--- src/rtl/moore_seq_detector_param.sv ---
// Parametrised Moore serial sequence detector (KMP state machine, run-time overlap select).
// Optional saturating match counter enabled by defining MATCH_COUNT_EN.
module moore_seq_detector_param #(
    parameter int             LEN     = 4,
    parameter logic [LEN-1:0] PATTERN = 4'b0101,
    parameter int             CNT_W   = 8
) (
    input  logic             clk,
    input  logic             rst,
    input  logic             en,
    input  logic             ovl,
    input  logic             i,
    output logic             f
`ifdef MATCH_COUNT_EN
    ,
    output logic [CNT_W-1:0] match_cnt
`endif
);

    localparam int SW = (LEN < 1) ? 1 : $clog2(LEN + 1);
    localparam int NS = 1 << SW;

    typedef logic [SW-1:0] s_t;

    localparam s_t S_IDLE = '0;
    localparam s_t S_FULL = s_t'(LEN);

    if (LEN < 1 || LEN > 16) begin : g_len_chk
        $error("moore_seq_detector_param: LEN=%0d outside legal range 1..16", LEN);
    end

    // Bit k of the sequence in arrival order; the MSB of PATTERN arrives first.
    function automatic bit pbit(input int k);
        return PATTERN[LEN-1-k];
    endfunction

    // Longest pattern prefix that is a suffix of (first s pattern bits, b).
    function automatic int adv(input int s, input bit b);
        int  res;
        bit  found;
        bit  ok;
        bit  cb;
        int  j;
        res   = 0;
        found = 1'b0;
        for (int k = s + 1; k >= 1; k--) begin
            if (!found && k <= LEN) begin
                ok = 1'b1;
                for (int m = 0; m < k; m++) begin
                    j  = s + 1 - k + m;
                    cb = (j < s) ? pbit(j) : b;
                    if (pbit(m) != cb) ok = 1'b0;
                end
                if (ok) begin
                    res   = k;
                    found = 1'b1;
                end
            end
        end
        return res;
    endfunction

    // Longest proper prefix of the whole pattern that is also its suffix.
    function automatic int fail_full();
        int  res;
        bit  ok;
        res = 0;
        for (int k = 1; k < LEN; k++) begin
            ok = 1'b1;
            for (int m = 0; m < k; m++) begin
                if (pbit(m) != pbit(LEN - k + m)) ok = 1'b0;
            end
            if (ok) res = k;
        end
        return res;
    endfunction

    function automatic int nxt(input int s, input bit b, input bit o);
        int res;
        if (s < LEN)       res = adv(s, b);
        else if (s == LEN) res = o ? adv(fail_full(), b) : adv(0, b);
        else               res = 0;  // unreachable encodings fall back to idle
        return res;
    endfunction

    // Next-state table is elaboration-time constant: [state][input bit][ovl].
    s_t nxt_tbl [NS][2][2];

    for (genvar gs = 0; gs < NS; gs++) begin : g_s
        for (genvar gb = 0; gb < 2; gb++) begin : g_b
            for (genvar go = 0; go < 2; go++) begin : g_o
                localparam int N = nxt(gs, (gb != 0), (go != 0));
                assign nxt_tbl[gs][gb][go] = N[SW-1:0];
            end
        end
    end

    s_t s_q;
    s_t s_d;

    always_ff @(posedge clk) begin
        if (rst) s_q <= S_IDLE;
        else     s_q <= s_d;
    end

    always_comb begin
        s_d = s_q;
        f   = 1'b0;
        if (en) s_d = nxt_tbl[s_q][i][ovl];
        if (s_q == S_FULL) f = 1'b1;
    end

`ifdef MATCH_COUNT_EN
    // With en low the state holds, so en && s_d == LEN covers both entry and re-match.
    always_ff @(posedge clk) begin
        if (rst)
            match_cnt <= '0;
        else if (en && s_d == S_FULL && match_cnt != {CNT_W{1'b1}})
            match_cnt <= match_cnt + CNT_W'(1);
    end
`endif

endmodule
--- config.mk ---
export PLATFORM = asap7
export DESIGN_NAME = moore_seq_detector_param
export DESIGN_NICKNAME = d
export VERILOG_FILES = /design/src/rtl/moore_seq_detector_param.sv
export SDC_FILE = /design/constraint.sdc
export NUM_CORES = 1
export LEC_CHECK = 0
export ABC_CLOCK_PERIOD_IN_PS = 140
export BUFFER_PORTS_ARGS = -buffer_cell BUFx3_ASAP7_75t_R
export CAP_MARGIN = 20
export CORE_AREA = 3 3 7.1 7.3
export CORNER = BC
export CTS_CLUSTER_SIZE = 40
export DETAILED_ROUTE_END_ITERATION = 6
export DIE_AREA = 0 0 10.1 10.3
export PLACE_DENSITY = 0.44
export SYNTH_ARGS = -nofsm -noshare
export SYNTH_HDL_FRONTEND = slang
export SYNTH_SLANG_ARGS = --single-unit
--- constraint.sdc ---
# times in ps, capacitances in fF
create_clock -name clk -period 140 [get_ports clk]
set_input_delay 35 -clock clk [delete_from_list [all_inputs] [get_ports clk]]
set_output_delay 35 -clock clk [all_outputs]
set_load 2 [all_outputs]
==> Yosys cells after proc, flatten, opt, wreduce, memory -nomap -nowiden <==
Memory sizes are Yosys's and may differ from the RTL's.
Cells that the tools add are included.
{ "word_totals": {"ff_bits": 3, "rom_bits": 96, "inputBits": 5, "mem_count": 1} }
{ "op_classes": {"n_lt_le_gt_ge": 3, "n_eq_ne": 1, "muxes": 9, "n_bitwise": 3} }
{ "memory_table": {"columns": ["name", "words", "width", "rd", "rd_clocked_by_memory_dff", "wr", "line_no", "rtl"], "rows": [
  ["(no name shown)", 8, 12, 1, 0, 0, "109", "if (en) s_d = nxt_tbl[s_q][i][ovl];"]
]} }
{ "op_table": {"columns": ["operator", "count"], "rows": [
  ["$mux W12", 2],
  ["$mux W6", 3],
  ["$mux W3", 3],
  ["$ge A2 B2 Y1 const B", 2],
  ["$ge A4 B4 Y1 const B", 1],
  ["$not A1 Y2", 2],
  ["$not A3 Y4", 1],
  ["$eq A3 B3 Y1 const B", 1],
  ["$mux W1", 1]
]} }

==> Logic depth before layout (Yosys ltp) <==
Gate-level depths: netlist of run 1.
{ "depth": {"depth_word": 10, "mapped_depth": 4, "mapped_depth_nobuf": 4} }

==> Least setup slack after synthesis of run 1 <==
Ideal clock, no wire load.
{ "synth_timing": {"path_kind": "flip-flop to flip-flop", "from": "register s_q[1]", "to": "register s_q[1]", "setup_ps": 15.3, "t_arrival_ps": 102.1, "slack_ps": 22.6, "stages_incl_launch_ff": 5, "path_buffers": 0, "synth_period_minus_slack_ps": 117.4, "path_cell_list": "DFFHQNx1 > INVx2 > OR4x1 > AO21x1 > AOI21x1"} }
{ "synth_between": {"elab_chain_len": 10} }
{ "synth_lines": {"columns": ["element", "line_no", "rtl"], "rows": [
  ["start: declaration", "98", "s_t s_q;"],
  ["start signal: assignment", "102", "if (rst) s_q <= S_IDLE;"],
  ["start signal: assignment", "103", "else s_q <= s_d;"],
  ["$not A3 Y4 (not written as such)", "109", null],
  ["$mem_v2 Z8 W12", null, null],
  ["$mux W12 (not written as such) (2 in series)", "109", null],
  ["$mux W6 (not written as such) (3 in series)", "109", null],
  ["$mux W3 (not written as such) (3 in series)", "109", null]
]} }
No other way between the ends. The select of a mux whose other input is x is not followed.
A chain may end at the register's enable or synchronous reset.

==> Worst setup path in the final report of run 1 <==
{ "layout_timing": {"from": "register s_q[2]", "to": "output f"} }
{ "layout_between": {"elab_chain_len": 2} }
{ "layout_lines": {"columns": ["element", "line_no", "rtl"], "rows": [
  ["$eq A3 B3 Y1", "110", "if (s_q == S_FULL) f = 1'b1;"],
  ["$mux W1", "110", null],
  ["end: declaration", "13", "output logic f"]
]} }
No other way between the ends.

==> run summary, run 1 <==
For the pin count of the biggest net entering global routing, the log shows 6. Timing analysis after detailed placement gives a worst setup slack of 16.8 ps. For the number of nets in the final layout, the log shows 39. The tools report the number of endpoints with negative hold slack in the final report as 0. TritonCTS built the clock tree. The clock slew at the register clock pins of the worst setup and hold paths is 7 ps.

The flow ran to the end, but the final reports show violations. The finished layout holds 63 standard cells, fillers aside. For this block, the via count after detailed routing is 208.

The number of pins exceeding their max-slew limit in the final report is 0, and the worst clock skew is 0.706 ps. Cells fill 27.5% of the core in the end. Share of the cycle needed by the critical path after routing: 105%. The fill cell instance count of the final layout is 93.

The tools report the number of buffers added by the clock tree synthesis step as 3. The M2 layer wirelength in the final routing came out at 32 µm. After synthesis, flip-flops and latches occupy 34.3% of the total area. For this run, the detailed router's first-pass iteration total came to 2. STA classifies the critical path startpoint as a flip-flop.

Estimated wirelength of the detail-placed design: 48.8 µm. The checks that failed: negative setup slack. The largest registers in the layout are s_q (3). The cell area that synthesis handed to floorplanning was 2.55 µm². The first global-routing pass estimated 96 µm of wire. For the worst-skew pair, the clock arrives at the later sink with an insertion delay of 25 ps.

The total number of H-tree levels is 1. Setup repair after global routing could not meet its margin everywhere. For the pin with the worst max-slew slack, the measured transition is 33.3 ps.

The clock sink count was 3; the final setup violation count was 1. Headroom to the max-slew limit came out at 89.6%. The final critical-path required period is 147 ps.

The floorplan die height was 10.3 µm; the number of instances in the placed design was 57. Buffers inserted to repair hold after CTS numbered 0. In this run the worst path has a maximum fanout of 3. For this design the top-level I/O count stands at 6. The floorplan step set the die width to 10.1 µm. After detailed routing, the average wire length per cell comes to 1.00 µm. The register with the most flip-flops in the layout has 3 of them. The clock root buffer was BUFx2. For the instance count of the mapped netlist, the log shows 22.

The worst setup path is captured at a primary output. Across the VDD grid, the largest voltage drop is 2.84 mV. The detailed-route DRC error count was 0; the number of distinct library cell variants in the gate-level netlist after synthesis was 15.

The number of global-route vias before repair was 215; the area fraction of the dominant cell type after synthesis was 34.3%. The logs give 0 for the count of inserted antenna diode cells and 16.4 µm² for the area of the placeable core. The worst-case clock buffer depth was 2. For the multi-input combinational cell area, the log shows 1.44 µm². Summing all flip-flop and latch instances after layout gives 0.889 µm². Routability-driven placement finished with a final weighted congestion of 0.441.

The tools report the critical path arrival as 112 ps. After synthesis, the mean cell area works out to 0.116 µm². Walking the worst path, the cells encountered are INVx2, AND3x4, BUFx6f. By area the synthesized netlist is led by DFFHQNx1 34%, AO21x1 10%, INVx2 6.9%, AOI22x1 5.7%, AOI21x1 4.6%. From synthesis to final layout, the design area changed by 76.6%.

In this run the remaining antenna-violating nets after routing total 0. Detail-routed via count per cell: 3.30. For the top achievable clock speed, the log shows 6790 MHz. The largest area contributor in the netlist was DFFHQNx1.

The number of max-capacitance violations reported was 0. For this configuration, the core starts out at a cell density of 15.6%. Cells with a size suffix above 1 make up 60.6% of the layout. The floorplan has 15 rows. Cell at the slowest stage of the critical path: DFFHQNx1.

The synthesized design contains 3 register bits. For this block, the routed nets add up to 63 µm of wire. The tightest hold path in the finished design has a slack of 18.5 ps.

The number of nets in the synthesized netlist is 27. The detailed router used layers up to and including M4. The peak per-stage delay on the critical path is 42 ps, and the wire length on M4 is 11 µm.

The total overflow left after global routing is 0. For the worst setup path, the data required time is 105 ps. The floorplan step defined a die boundary enclosing 104 µm². Across every metal layer, demand over resource in global routing totals 0.810%. The classification of the worst-slack hold path was primary input to flip-flop. The path type of the worst setup path was flip-flop to primary output. Summed over all cells, the static leakage comes to 2.65 nW.

Number of buffers added on ports: 5. Dividing total power by cell area gives a power density of 22700 nW/µm². The worst setup margin came out at -7.31 ps. The first routing iteration left 2 violations. s_q holds more flip-flops than any other register. The logs give 1 for the number of warnings reported in the yosys synthesis log and 19 µm for the length of routed M3 wiring.
per-stage QoR:
stage,TNS (ps),cell area [µm²],power [mW]
after floorplan,0,2.55,0.0425
after global placement,0,3.86,0.0480
after detailed placement,0,3.86,0.0480
after CTS,-8.22,4.42,0.104
after global routing,-10.4,4.51,0.106
final,-7.31,4.51,0.102
synth_stat cells:
master	instances
OR3x2	1
OR5x1	1
AOI22x1	1
DFFHQNx1	3
OA21x2	1
INVx1	2
AOI21x1	1
AND3x1	1
INVx3	1
AO21x1	3
AND3x2	1
NOR2x1	1
INVx2	3
OR4x1	1
OA211x2	1
layout by cell type, fill, tap and decap left out, types with 2 or more instances in the layout:
master	count
AO21x1	3
BUFx2	4
BUFx3	6
DFFHQNx1	2
INVx1	2
INVx2	3
metal layers:
metal / global-route usage (%) / vias to the layer above
M1: - / 98
M2: 1.87 / 100
M3: 0.766 / 10
M4: 1.10 / 0
M5: 0.456 / 0
M6: 0 / 0
M7: 0 / -
timing repair:
item                                    CTS  global route
gates resized for setup                   4             0
pin swaps                                 1             0
endpoints found under the setup margin    1             1
setup buffers                             1             1
final timing paths:
kind	start	end	slack [ps]	cells after the start
setup / recovery	s_q[2]	f	-7	3
hold / removal	rst	s_q[1]	18	2
setup reg to reg	s_q[1]	s_q[1]	14	5
hold reg to reg	s_q[2]	s_q[2]	55	2
cell type report:
type | instances | share of cell area, %
clock buffer | 4 | 6.47
inverter | 6 | 7.44
multi-input combinational | 13 | 32.0
sequential | 3 | 19.7
tap | 30 | 19.4
timing repair buffer | 7 | 14.9
critical path: cells and delay by family, from the launching register on:
kind                   cells  cell delay (ps)
flip-flops                 1               42
buffers and inverters      2               23
AND/OR/NAND/NOR            1               21
cell families after synthesis:
logic type | Yosys count | share of synthesized area (%)
AO/OA/AOI/OAI | 7 | 29.1
AND/OR/NAND/NOR | 6 | 23.4
buffers and inverters | 6 | 13.1
flip-flops | 3 | 34.3
report_power, final:
group	switching (mW)	internal (mW)	leakage (nW)
logic	0.00611	0.00662	1.95
clock network	0.0165	0.0372	0.174
registers	0.00146	0.0344	0.534
Note: power is estimated with default switching activity, not from simulation.
==> run 2: changes to the inputs <==
==> constraint.sdc (replaced) <==
# times in ps, capacitances in fF
create_clock -name clk -period 140 [get_ports clk]
set_input_delay 7 -clock clk [delete_from_list [all_inputs] [get_ports clk]]
set_output_delay 7 -clock clk [all_outputs]
set_load 2 [all_outputs]
==> run 2 against run 1 <==
Net effect:
- non-clock buffer count unchanged
- sequential power about the same
- critical path depth unchanged
- power up 0.29%
- final cell count unchanged
- sequential cell count unchanged
- fmax up 20%
- the run now ends clean
- critical endpoint unchanged
- clock-buffer cell count unchanged
==> run summary, run 2 (same netlist as run 1, synthesis figures left out) <==
The run finished with clean final reports. The run gives 8150 MHz (+20%) as the top achievable clock speed. The run gives 0 (unchanged) as the count of inserted antenna diode cells. The run gives 52.4 µm (+7.4%) as the estimated wirelength of the detail-placed design. Endpoint of the worst hold path: s_q[1].

The fill cell instance count of the final layout was 89 (-4.3%). The most common cell after layout, fill and taps aside was BUFx2. The wire length per cell was 1.00 µm (unchanged).

The tools report the initial cell density of the core as 15.6% (unchanged). The wire length of the first global-routing pass is 95 µm (-1.0%), and the clock latency reported for the late side of the worst-skew pair is 25 ps (about the same). The power density relative to cell area works out to 23800 nW/µm² (+5.1%). The floorplan die height is 10.3 µm (unchanged), and the cell depth of the worst flop-to-flop path is 4 (-1). The area added between synthesis and finish works out to 68.6%. The all-layer global routing usage is 0.816% (+0.0066 points), and the residual antenna-violating net count after detailed routing is 0 (unchanged). The detail-routed via count per cell works out to 3.62 (+9.6%).

For the number of max-capacitance violations reported, the log shows 0 (unchanged). The register with the most flip-flops in the final layout is s_q. The startpoint kind of the worst setup timing path was a flip-flop. The number of buffers added on ports was 5 (unchanged). The tree is rooted in a BUFx2. Flip-flop count of the largest register after layout: 3 (unchanged). TritonCTS built the clock tree.

The highest net fanout along the worst path works out to 3 (unchanged). The full die area was 104 µm² (unchanged); the total wire length after detailed routing was 63 µm (unchanged). The leakage power came out at 2.27 nW (-14%). The run gives 39 (unchanged) as the number of nets in the final layout. Critical path data required time: 133 ps (+28 ps). The tools report the M2 usage in global routing as 1.91% (+0.033 points). The startpoint identified for the worst hold timing path is en.

The transition time at the pin with the least slew margin was 34.5 ps (+1.24 ps); the number of global-route vias before repair was 220 (+2.3%). The number of I/O pins came out at 6 (unchanged). The tools report the clock sink count as 3 (unchanged). The logs give 116 ps (+3 ps) for the critical path arrival and 1 (unchanged) for the total number of H-tree levels. The ratio of cells with drive above 1 in the final layout was 57.6% (-3.0 points).

The number of instances in the placed design was 57 (unchanged); the M4 track demand over resource was 1.02% (-0.079 points). The number of pins exceeding their max-slew limit in the final report is 0 (unchanged), and the routability congestion estimate is 0.438 (-0.57%). For the final standard cell count with taps included and fillers excluded, the log shows 63 (unchanged). The classification of the worst-slack hold path was primary input to flip-flop. The critical path is of the flip-flop to primary output type.

STA classifies the critical path endpoint as a primary output. The row count is 15 (unchanged), and the via count is 228 (+9.6%). In the layout the commonest cells are 6 x BUFx2, 5 x BUFx3, 3 x INVx2, 3 x AO21x1, 3 x DFFHQNx1. The worst-case vdd ir drop came out at 2.51 mV (-12%). The setup TNS is 0 ps (+7.31 ps). The worst clock skew was 0.813 ps (+0.106 ps). The share of the cycle needed by the critical path after routing is 87.6% (-18 points). The number of search-and-repair iterations in the first detailed-routing pass was 2 (unchanged); the M3 track demand over resource in global routing was 0.823% (+0.057 points). The run gives 4 (+2) as the number of design-rule violations left by the first detailed-router iteration. The run gives 0 (-1) as the final setup violation count. The detailed-route DRC error count came out at 0 (unchanged).

The minimum setup slack among reg-to-reg paths is 22 ps (+8 ps). Number of gates resized after CTS: 0 (-4). The final critical-path required period came out at 123 ps (-24.6 ps). Source of the worst register-to-register timing path: s_q[1]. Setup repair after global routing left no endpoint under its margin.

The number of stages on the worst hold path was 4 (+2). In this run the most used layer during global routing was M2. The area of the placeable core came out at 16.4 µm² (unchanged). The pin count of the biggest net entering global routing came out at 6 (unchanged). The worst register-to-register path ends at s_q[1]. The total congestion overflow is 0 (unchanged), and the worst-case clock buffer depth is 2 (unchanged).

The number of endpoints with negative hold slack in the final report was 0 (unchanged). The largest registers in the layout are s_q (3). The number of buffers added by the clock tree synthesis step was 3 (unchanged).

The headroom to the max-slew limit was 89.2% (-0.39 points); the die span in x was 10.1 µm (unchanged). Clock slew at the register clock pins of the worst setup and hold paths: 7 ps (about the same).
run 2: layer usage:
layer  wire length [µm]  up-vias  part of all wire (%)
M1                    -       98                     -
M7                    0        -                     0
M6                    0        0                     0
M4                    7        2                    11
M2                   34      116                    54
M5                    1        0                   1.6
M3                   20       12                    32
run 2: power breakdown:
group	internal, mW	switching, mW	total [mW]
Clock	0.0372	0.0166	0.0538
Combinational	0.00698	0.00590	0.0129
Sequential	0.0342	0.00169	0.0359
run 2: repair_timing:
action / in CTS / in global routing
hold buffers: 1 / 1
setup buffers: 0 / 0
hold endpoints to repair: 2 / 1
run 2: stage by stage:
stage / hold WS [ps] / setup slack (ps) / util [%] / total power, mW / area [µm²]
final: 4.34 / 17.3 / 26.2 / 0.103 / 4.30
after CTS: 0.0710 / 16.9 / 25.8 / 0.103 / 4.23
after global placement: 15.5 / 18.6 / 23.6 / 0.0481 / 3.86
after detailed placement: 15.9 / 19.0 / 23.6 / 0.0482 / 3.86
after floorplan: 1.73 / 22.6 / - / 0.0425 / 2.55
after global routing: 4.51 / 14.4 / 26.2 / 0.106 / 4.30
run 2: worst max-delay path, stage by stage, from the launching register on:
cell      delay, ps
DFFHQNx1         41
INVx2            11
AND3x2           23
BUFx3            15
run 2: worst max path at each step:
stage                      start     end  slack [ps]  cells past startpoint
after CTS                 s_q[2]       f          17                      3
after detailed placement  s_q[1]  s_q[1]          19                      4
after global placement    s_q[1]  s_q[1]          19                      4
final                     s_q[2]       f          17                      3
after global routing      s_q[2]       f          14                      3
after floorplan           s_q[1]  s_q[1]          23                      4
run 2: final cells by class:
| class | instances | area (µm²) | area share [%] |
|---|---|---|---|
| Tap cell | 30 | 0.875 | 20.3 |
| Clock buffer | 4 | 0.292 | 6.78 |
| Inverter | 6 | 0.335 | 7.80 |
| Multi-Input combinational cell | 13 | 1.34 | 31.2 |
| Sequential cell | 3 | 0.875 | 20.3 |
| Timing Repair Buffer | 7 | 0.583 | 13.6 |
==> run 3: changes to the inputs <==
Settings changed: ABC_AREA set to 1, CELL_PAD_IN_SITES_DETAIL_PLACEMENT set to 1, CELL_PAD_IN_SITES_GLOBAL_PLACEMENT set to 1, PLACE_DENSITY 0.44 to 0.56.
==> run 3 against run 2 <==
Net effect:
- clock power is 0.7% lower
- sequential cell count is the same
- hold slack lost 3.2 ps
- clock skew is essentially flat
- largest power group unchanged
- highest routed layer unchanged
- design area increased by 11%
- global-route usage rose by 0.18 points
- clock-buffer cell count stayed put
- fmax fell by 4.6%
- routed wire length is 11% higher
- worst setup slack lost 5.9 ps
- register-to-register slack lost 6 ps
==> run summary, run 3 <==
The register share of total power is 33.4% (-1.6 points). By count the netlist is led by 6 x INVx1, 6 x NAND2x1, 3 x AOI21x1, 3 x DFFHQNx1, 3 x OAI21x1. The logs give 0 (unchanged) for the residual antenna-violating net count after detailed routing and 70 µm (+11%) for the total wire length after detailed routing. The run gives 0 (unchanged) as the number of pins exceeding their max-slew limit in the final report.

The number of I/O pins came out at 6 (unchanged). Detail-routed via count per cell: 3.60 (-0.45%). The logs give 0.430 (-1.8%) for the routability congestion estimate and 49.6% (-2.8 points) for the share of power burned in the clock network. For the cell internal power dissipation, the log shows 0.0794 mW (+1.2%). Headroom to the max-slew limit: 82.8% (-6.4 points).

For this run, the leading register cell type out of synthesis is DFFHQNx1. The logic gate share of total power is 16.9% (+4.3 points), and the all-layer global routing usage is 0.994% (+0.18 points). For the row count, the log shows 15 (unchanged). The fill cell instance count of the final layout is 109 (+22%). Startpoint kind of the worst setup timing path: a flip-flop. The number of endpoints with negative hold slack in the final report is 0 (unchanged), and the post-synthesis net count is 33 (+22%).

The share of the cycle needed by the critical path after routing works out to 91.9% (+4.2 points). In the layout the commonest cells are 6 x NAND2x1, 6 x INVx1, 6 x BUFx2. Following the worst setup path forward leads to its endpoint at f. The mean instance size in the synthesized netlist works out to 0.114 µm² (-2.1%). The total number of H-tree levels is 1 (unchanged).

In the final layout, the registers with the most flip-flops are s_q (3). The highest net fanout along the worst path works out to 4 (+1). The M2 layer wirelength in the final routing was 19 µm (-44%). The number of buffers added on ports was 5 (unchanged). The run gives 0.511% (-0.51 points) as the M4 track demand over resource. The area growth from synthesis to layout is 50.5%.

TritonCTS built the clock tree. The critical path arrival came out at 122 ps (+6 ps). The critical path data required time was 133 ps (about the same).

For the leakage power, the log shows 2.37 nW (+4.5%). Path type of the worst setup path: flip-flop to primary output. The startpoint identified for the worst register-to-register timing path is s_q[2]. The run gives 28 (+27%) as the instance count of the mapped netlist. The floorplan die height is 10.3 µm (unchanged), and the ratio of cells with drive above 1 in the final layout is 31.6% (-26 points).

The worst-case clock buffer depth was 2 (unchanged); the area of the placeable core was 16.4 µm² (unchanged). Share of synthesized registers carrying an async set or reset: 0% (unchanged). The run gives 16 ps (-6 ps) as the minimum setup slack among reg-to-reg paths. The cell depth of the worst flop-to-flop path is 5 (+1). The clock latency reported for the late side of the worst-skew pair is 25 ps (about the same), and the number of buffers added by the clock tree synthesis step is 3 (unchanged). The number of design-rule violations left by the first detailed-router iteration is 0 (-4). Clock root buffer: BUFx2. The final standard cell count with taps included and fillers excluded was 68 (+7.9%). The run gives 1.73% (+0.91 points) as the M3 track demand over resource in global routing. Via count: 245 (+7.5%). Setup repair after global routing left no endpoint under its margin. The number of distinct library cell variants in the gate-level netlist after synthesis was 12 (-3); the flip-flop count of the largest register after layout was 3 (unchanged). The number of synthesized register bits was 3 (unchanged). The register with the most flip-flops is s_q.

The count of inserted antenna diode cells is 0 (unchanged), and the final total power is 0.108 mW (+4.9%). For the detailed-route DRC error count, the log shows 0 (unchanged). The M2 usage in global routing came out at 1.20% (-0.70 points). The post-synthesis instance area is 3.18 µm² (+25%). The setup TNS came out at 0 ps (unchanged).

The run finished with clean final reports. The number of global-route vias before repair came out at 289 (+31%). For the length of routed M3 wiring, the log shows 33 µm (+65%). The final critical-path required period came out at 129 ps (+5.95 ps). The largest area contributor in the netlist was DFFHQNx1. The pin count of the biggest net entering global routing was 7 (+1). The tools report the full die area as 104 µm² (unchanged). For the initial cell density of the core, the log shows 19.4% (+3.8 points).

The die span in x works out to 10.1 µm (unchanged). The logs give 7770 MHz (-4.6%) for the top achievable clock speed and 0 (unchanged) for the number of max-capacitance violations reported. The area fraction of the dominant cell type after synthesis is 27.5% (-6.8 points). The number of nets in the final layout was 44 (+13%); the portion of the post-synthesis area used by sequential elements was 27.5% (-6.8 points). The run gives 60.4 µm (+15%) as the estimated wirelength of the detail-placed design. The total congestion overflow is 0 (unchanged). Worst setup margin: 11.4 ps (-5.95 ps). The power density relative to cell area is 22500 nW/µm² (-5.7%), and the wire length of the first global-routing pass is 118 µm (+24%). The start point of the critical path is s_q[1].

The run gives 0.0282 mW (+17%) as the net switching power of the design. The tools report the worst clock skew as 0.855 ps (+0.0425 ps). Capture point of the worst reg-to-reg path: s_q[1].

Transition time at the pin with the least slew margin: 55.1 ps (+20.6 ps). For the number of warnings reported in the yosys synthesis log, the log shows 1 (unchanged). The worst-case vdd ir drop is 7.32 mV (+190%). The wire length on M4 is 2 µm (-71%), and the number of instances in the placed design is 62 (+8.8%). Sort of element at the end of the critical path: a primary output. For the clock sink count, the log shows 3 (unchanged).

The run gives 0 (unchanged) as the number of gates resized after CTS. Yosys attributes the largest share of cell area to DFFHQNx1 28%, NAND2x1 17%, AOI21x1 11%, OAI21x1 11%, INVx1 8.3%. The number of search-and-repair iterations in the first detailed-routing pass was 1 (-1). The worst hold path belongs to the class primary input to flip-flop. For the placement-stage worst setup slack, the log shows 23.8 ps (+4.81 ps). The clock slew at the register clock pins of the worst setup and hold paths came out at 7 ps (about the same). After global routing, the most crowded layer is M3. The wire length per cell was 1.03 µm (+2.9%). The switching share of power is 26.2% (+2.7 points), and the final setup violation count is 0 (unchanged).
## run 3: cell count changes after synthesis, sizes merged, moves of 2 or more
cell	change
AO21	-2
OAI21	+3
AOI21	+2
NAND2	+7
## run 3: power groups by stage
stage | Combinational [mW] | Sequential (mW) | Clock [mW]
after floorplan | 0.0110 | 0.0363 | 0
after global placement | 0.0169 | 0.0365 | 0
after detailed placement | 0.0170 | 0.0366 | 0
after CTS | 0.0183 | 0.0360 | 0.0539
after global routing | 0.0192 | 0.0361 | 0.0559
final | 0.0182 | 0.0360 | 0.0534
## run 3: layer usage
layer,share of wire (%),vias up
M7,0,-
M6,0,0
M5,21,0
M3,47,9
M4,2.9,5
M2,27,124
M1,-,107
## run 3: kinds of logic (layout without fill, tap and decap cells)
logic type,Yosys count,count (layout),share of synthesized area [%]
AOI/OAI and AO/OA,7,7,24.8
and+or+nand+nor,11,11,34.9
DFF,3,3,27.5
buffers and inverters,7,17,12.8
## run 3: how the worst min path moves through the flow
stage                     cells after the start  slack (ps)  from      to
after floorplan                               1           2   rst  s_q[0]
after global placement                        2          15   rst  s_q[0]
after detailed placement                      2          15   rst  s_q[1]
after CTS                                     3         0.5   rst  s_q[0]
after global routing                          3           1   rst  s_q[0]
final                                         3           1   rst  s_q[0]
## run 3: repair_timing
item,4_1_cts,5_1_grt
endpoints found under the hold margin,3,0
setup buffers,0,0
setup endpoints to repair,0,0
hold buffers,2,0
## run 3: layout make-up
cell class | instances | area (µm²) | share of cell area (%)
repair buffers | 7 | 0.583 | 12.2
inverters | 6 | 0.262 | 5.49
well taps | 30 | 0.875 | 18.3
flip-flops and latches | 3 | 0.875 | 18.3
clock buffers | 4 | 0.292 | 6.10
multi-input cells | 18 | 1.90 | 39.6
## run 3: worst max-delay path, cell delays in order (launching register included)
cell and delay (ps):
DFFHQNx1 45, NAND2x1 24, NOR2x1 10, BUFx3 17
## run 3: stage by stage
| stage | hold WS (ps) | cell area (µm²) | utilization [%] |
|---|---|---|---|
| after floorplan | 1.73 | 3.18 | - |
| final | 1.17 | 4.78 | 29.2 |
| after global placement | 15.3 | 4.34 | 26.5 |
| after detailed placement | 15.3 | 4.34 | 26.5 |
| after global routing | 1.28 | 4.78 | 29.2 |
| after CTS | 0.470 | 4.78 | 29.2 |
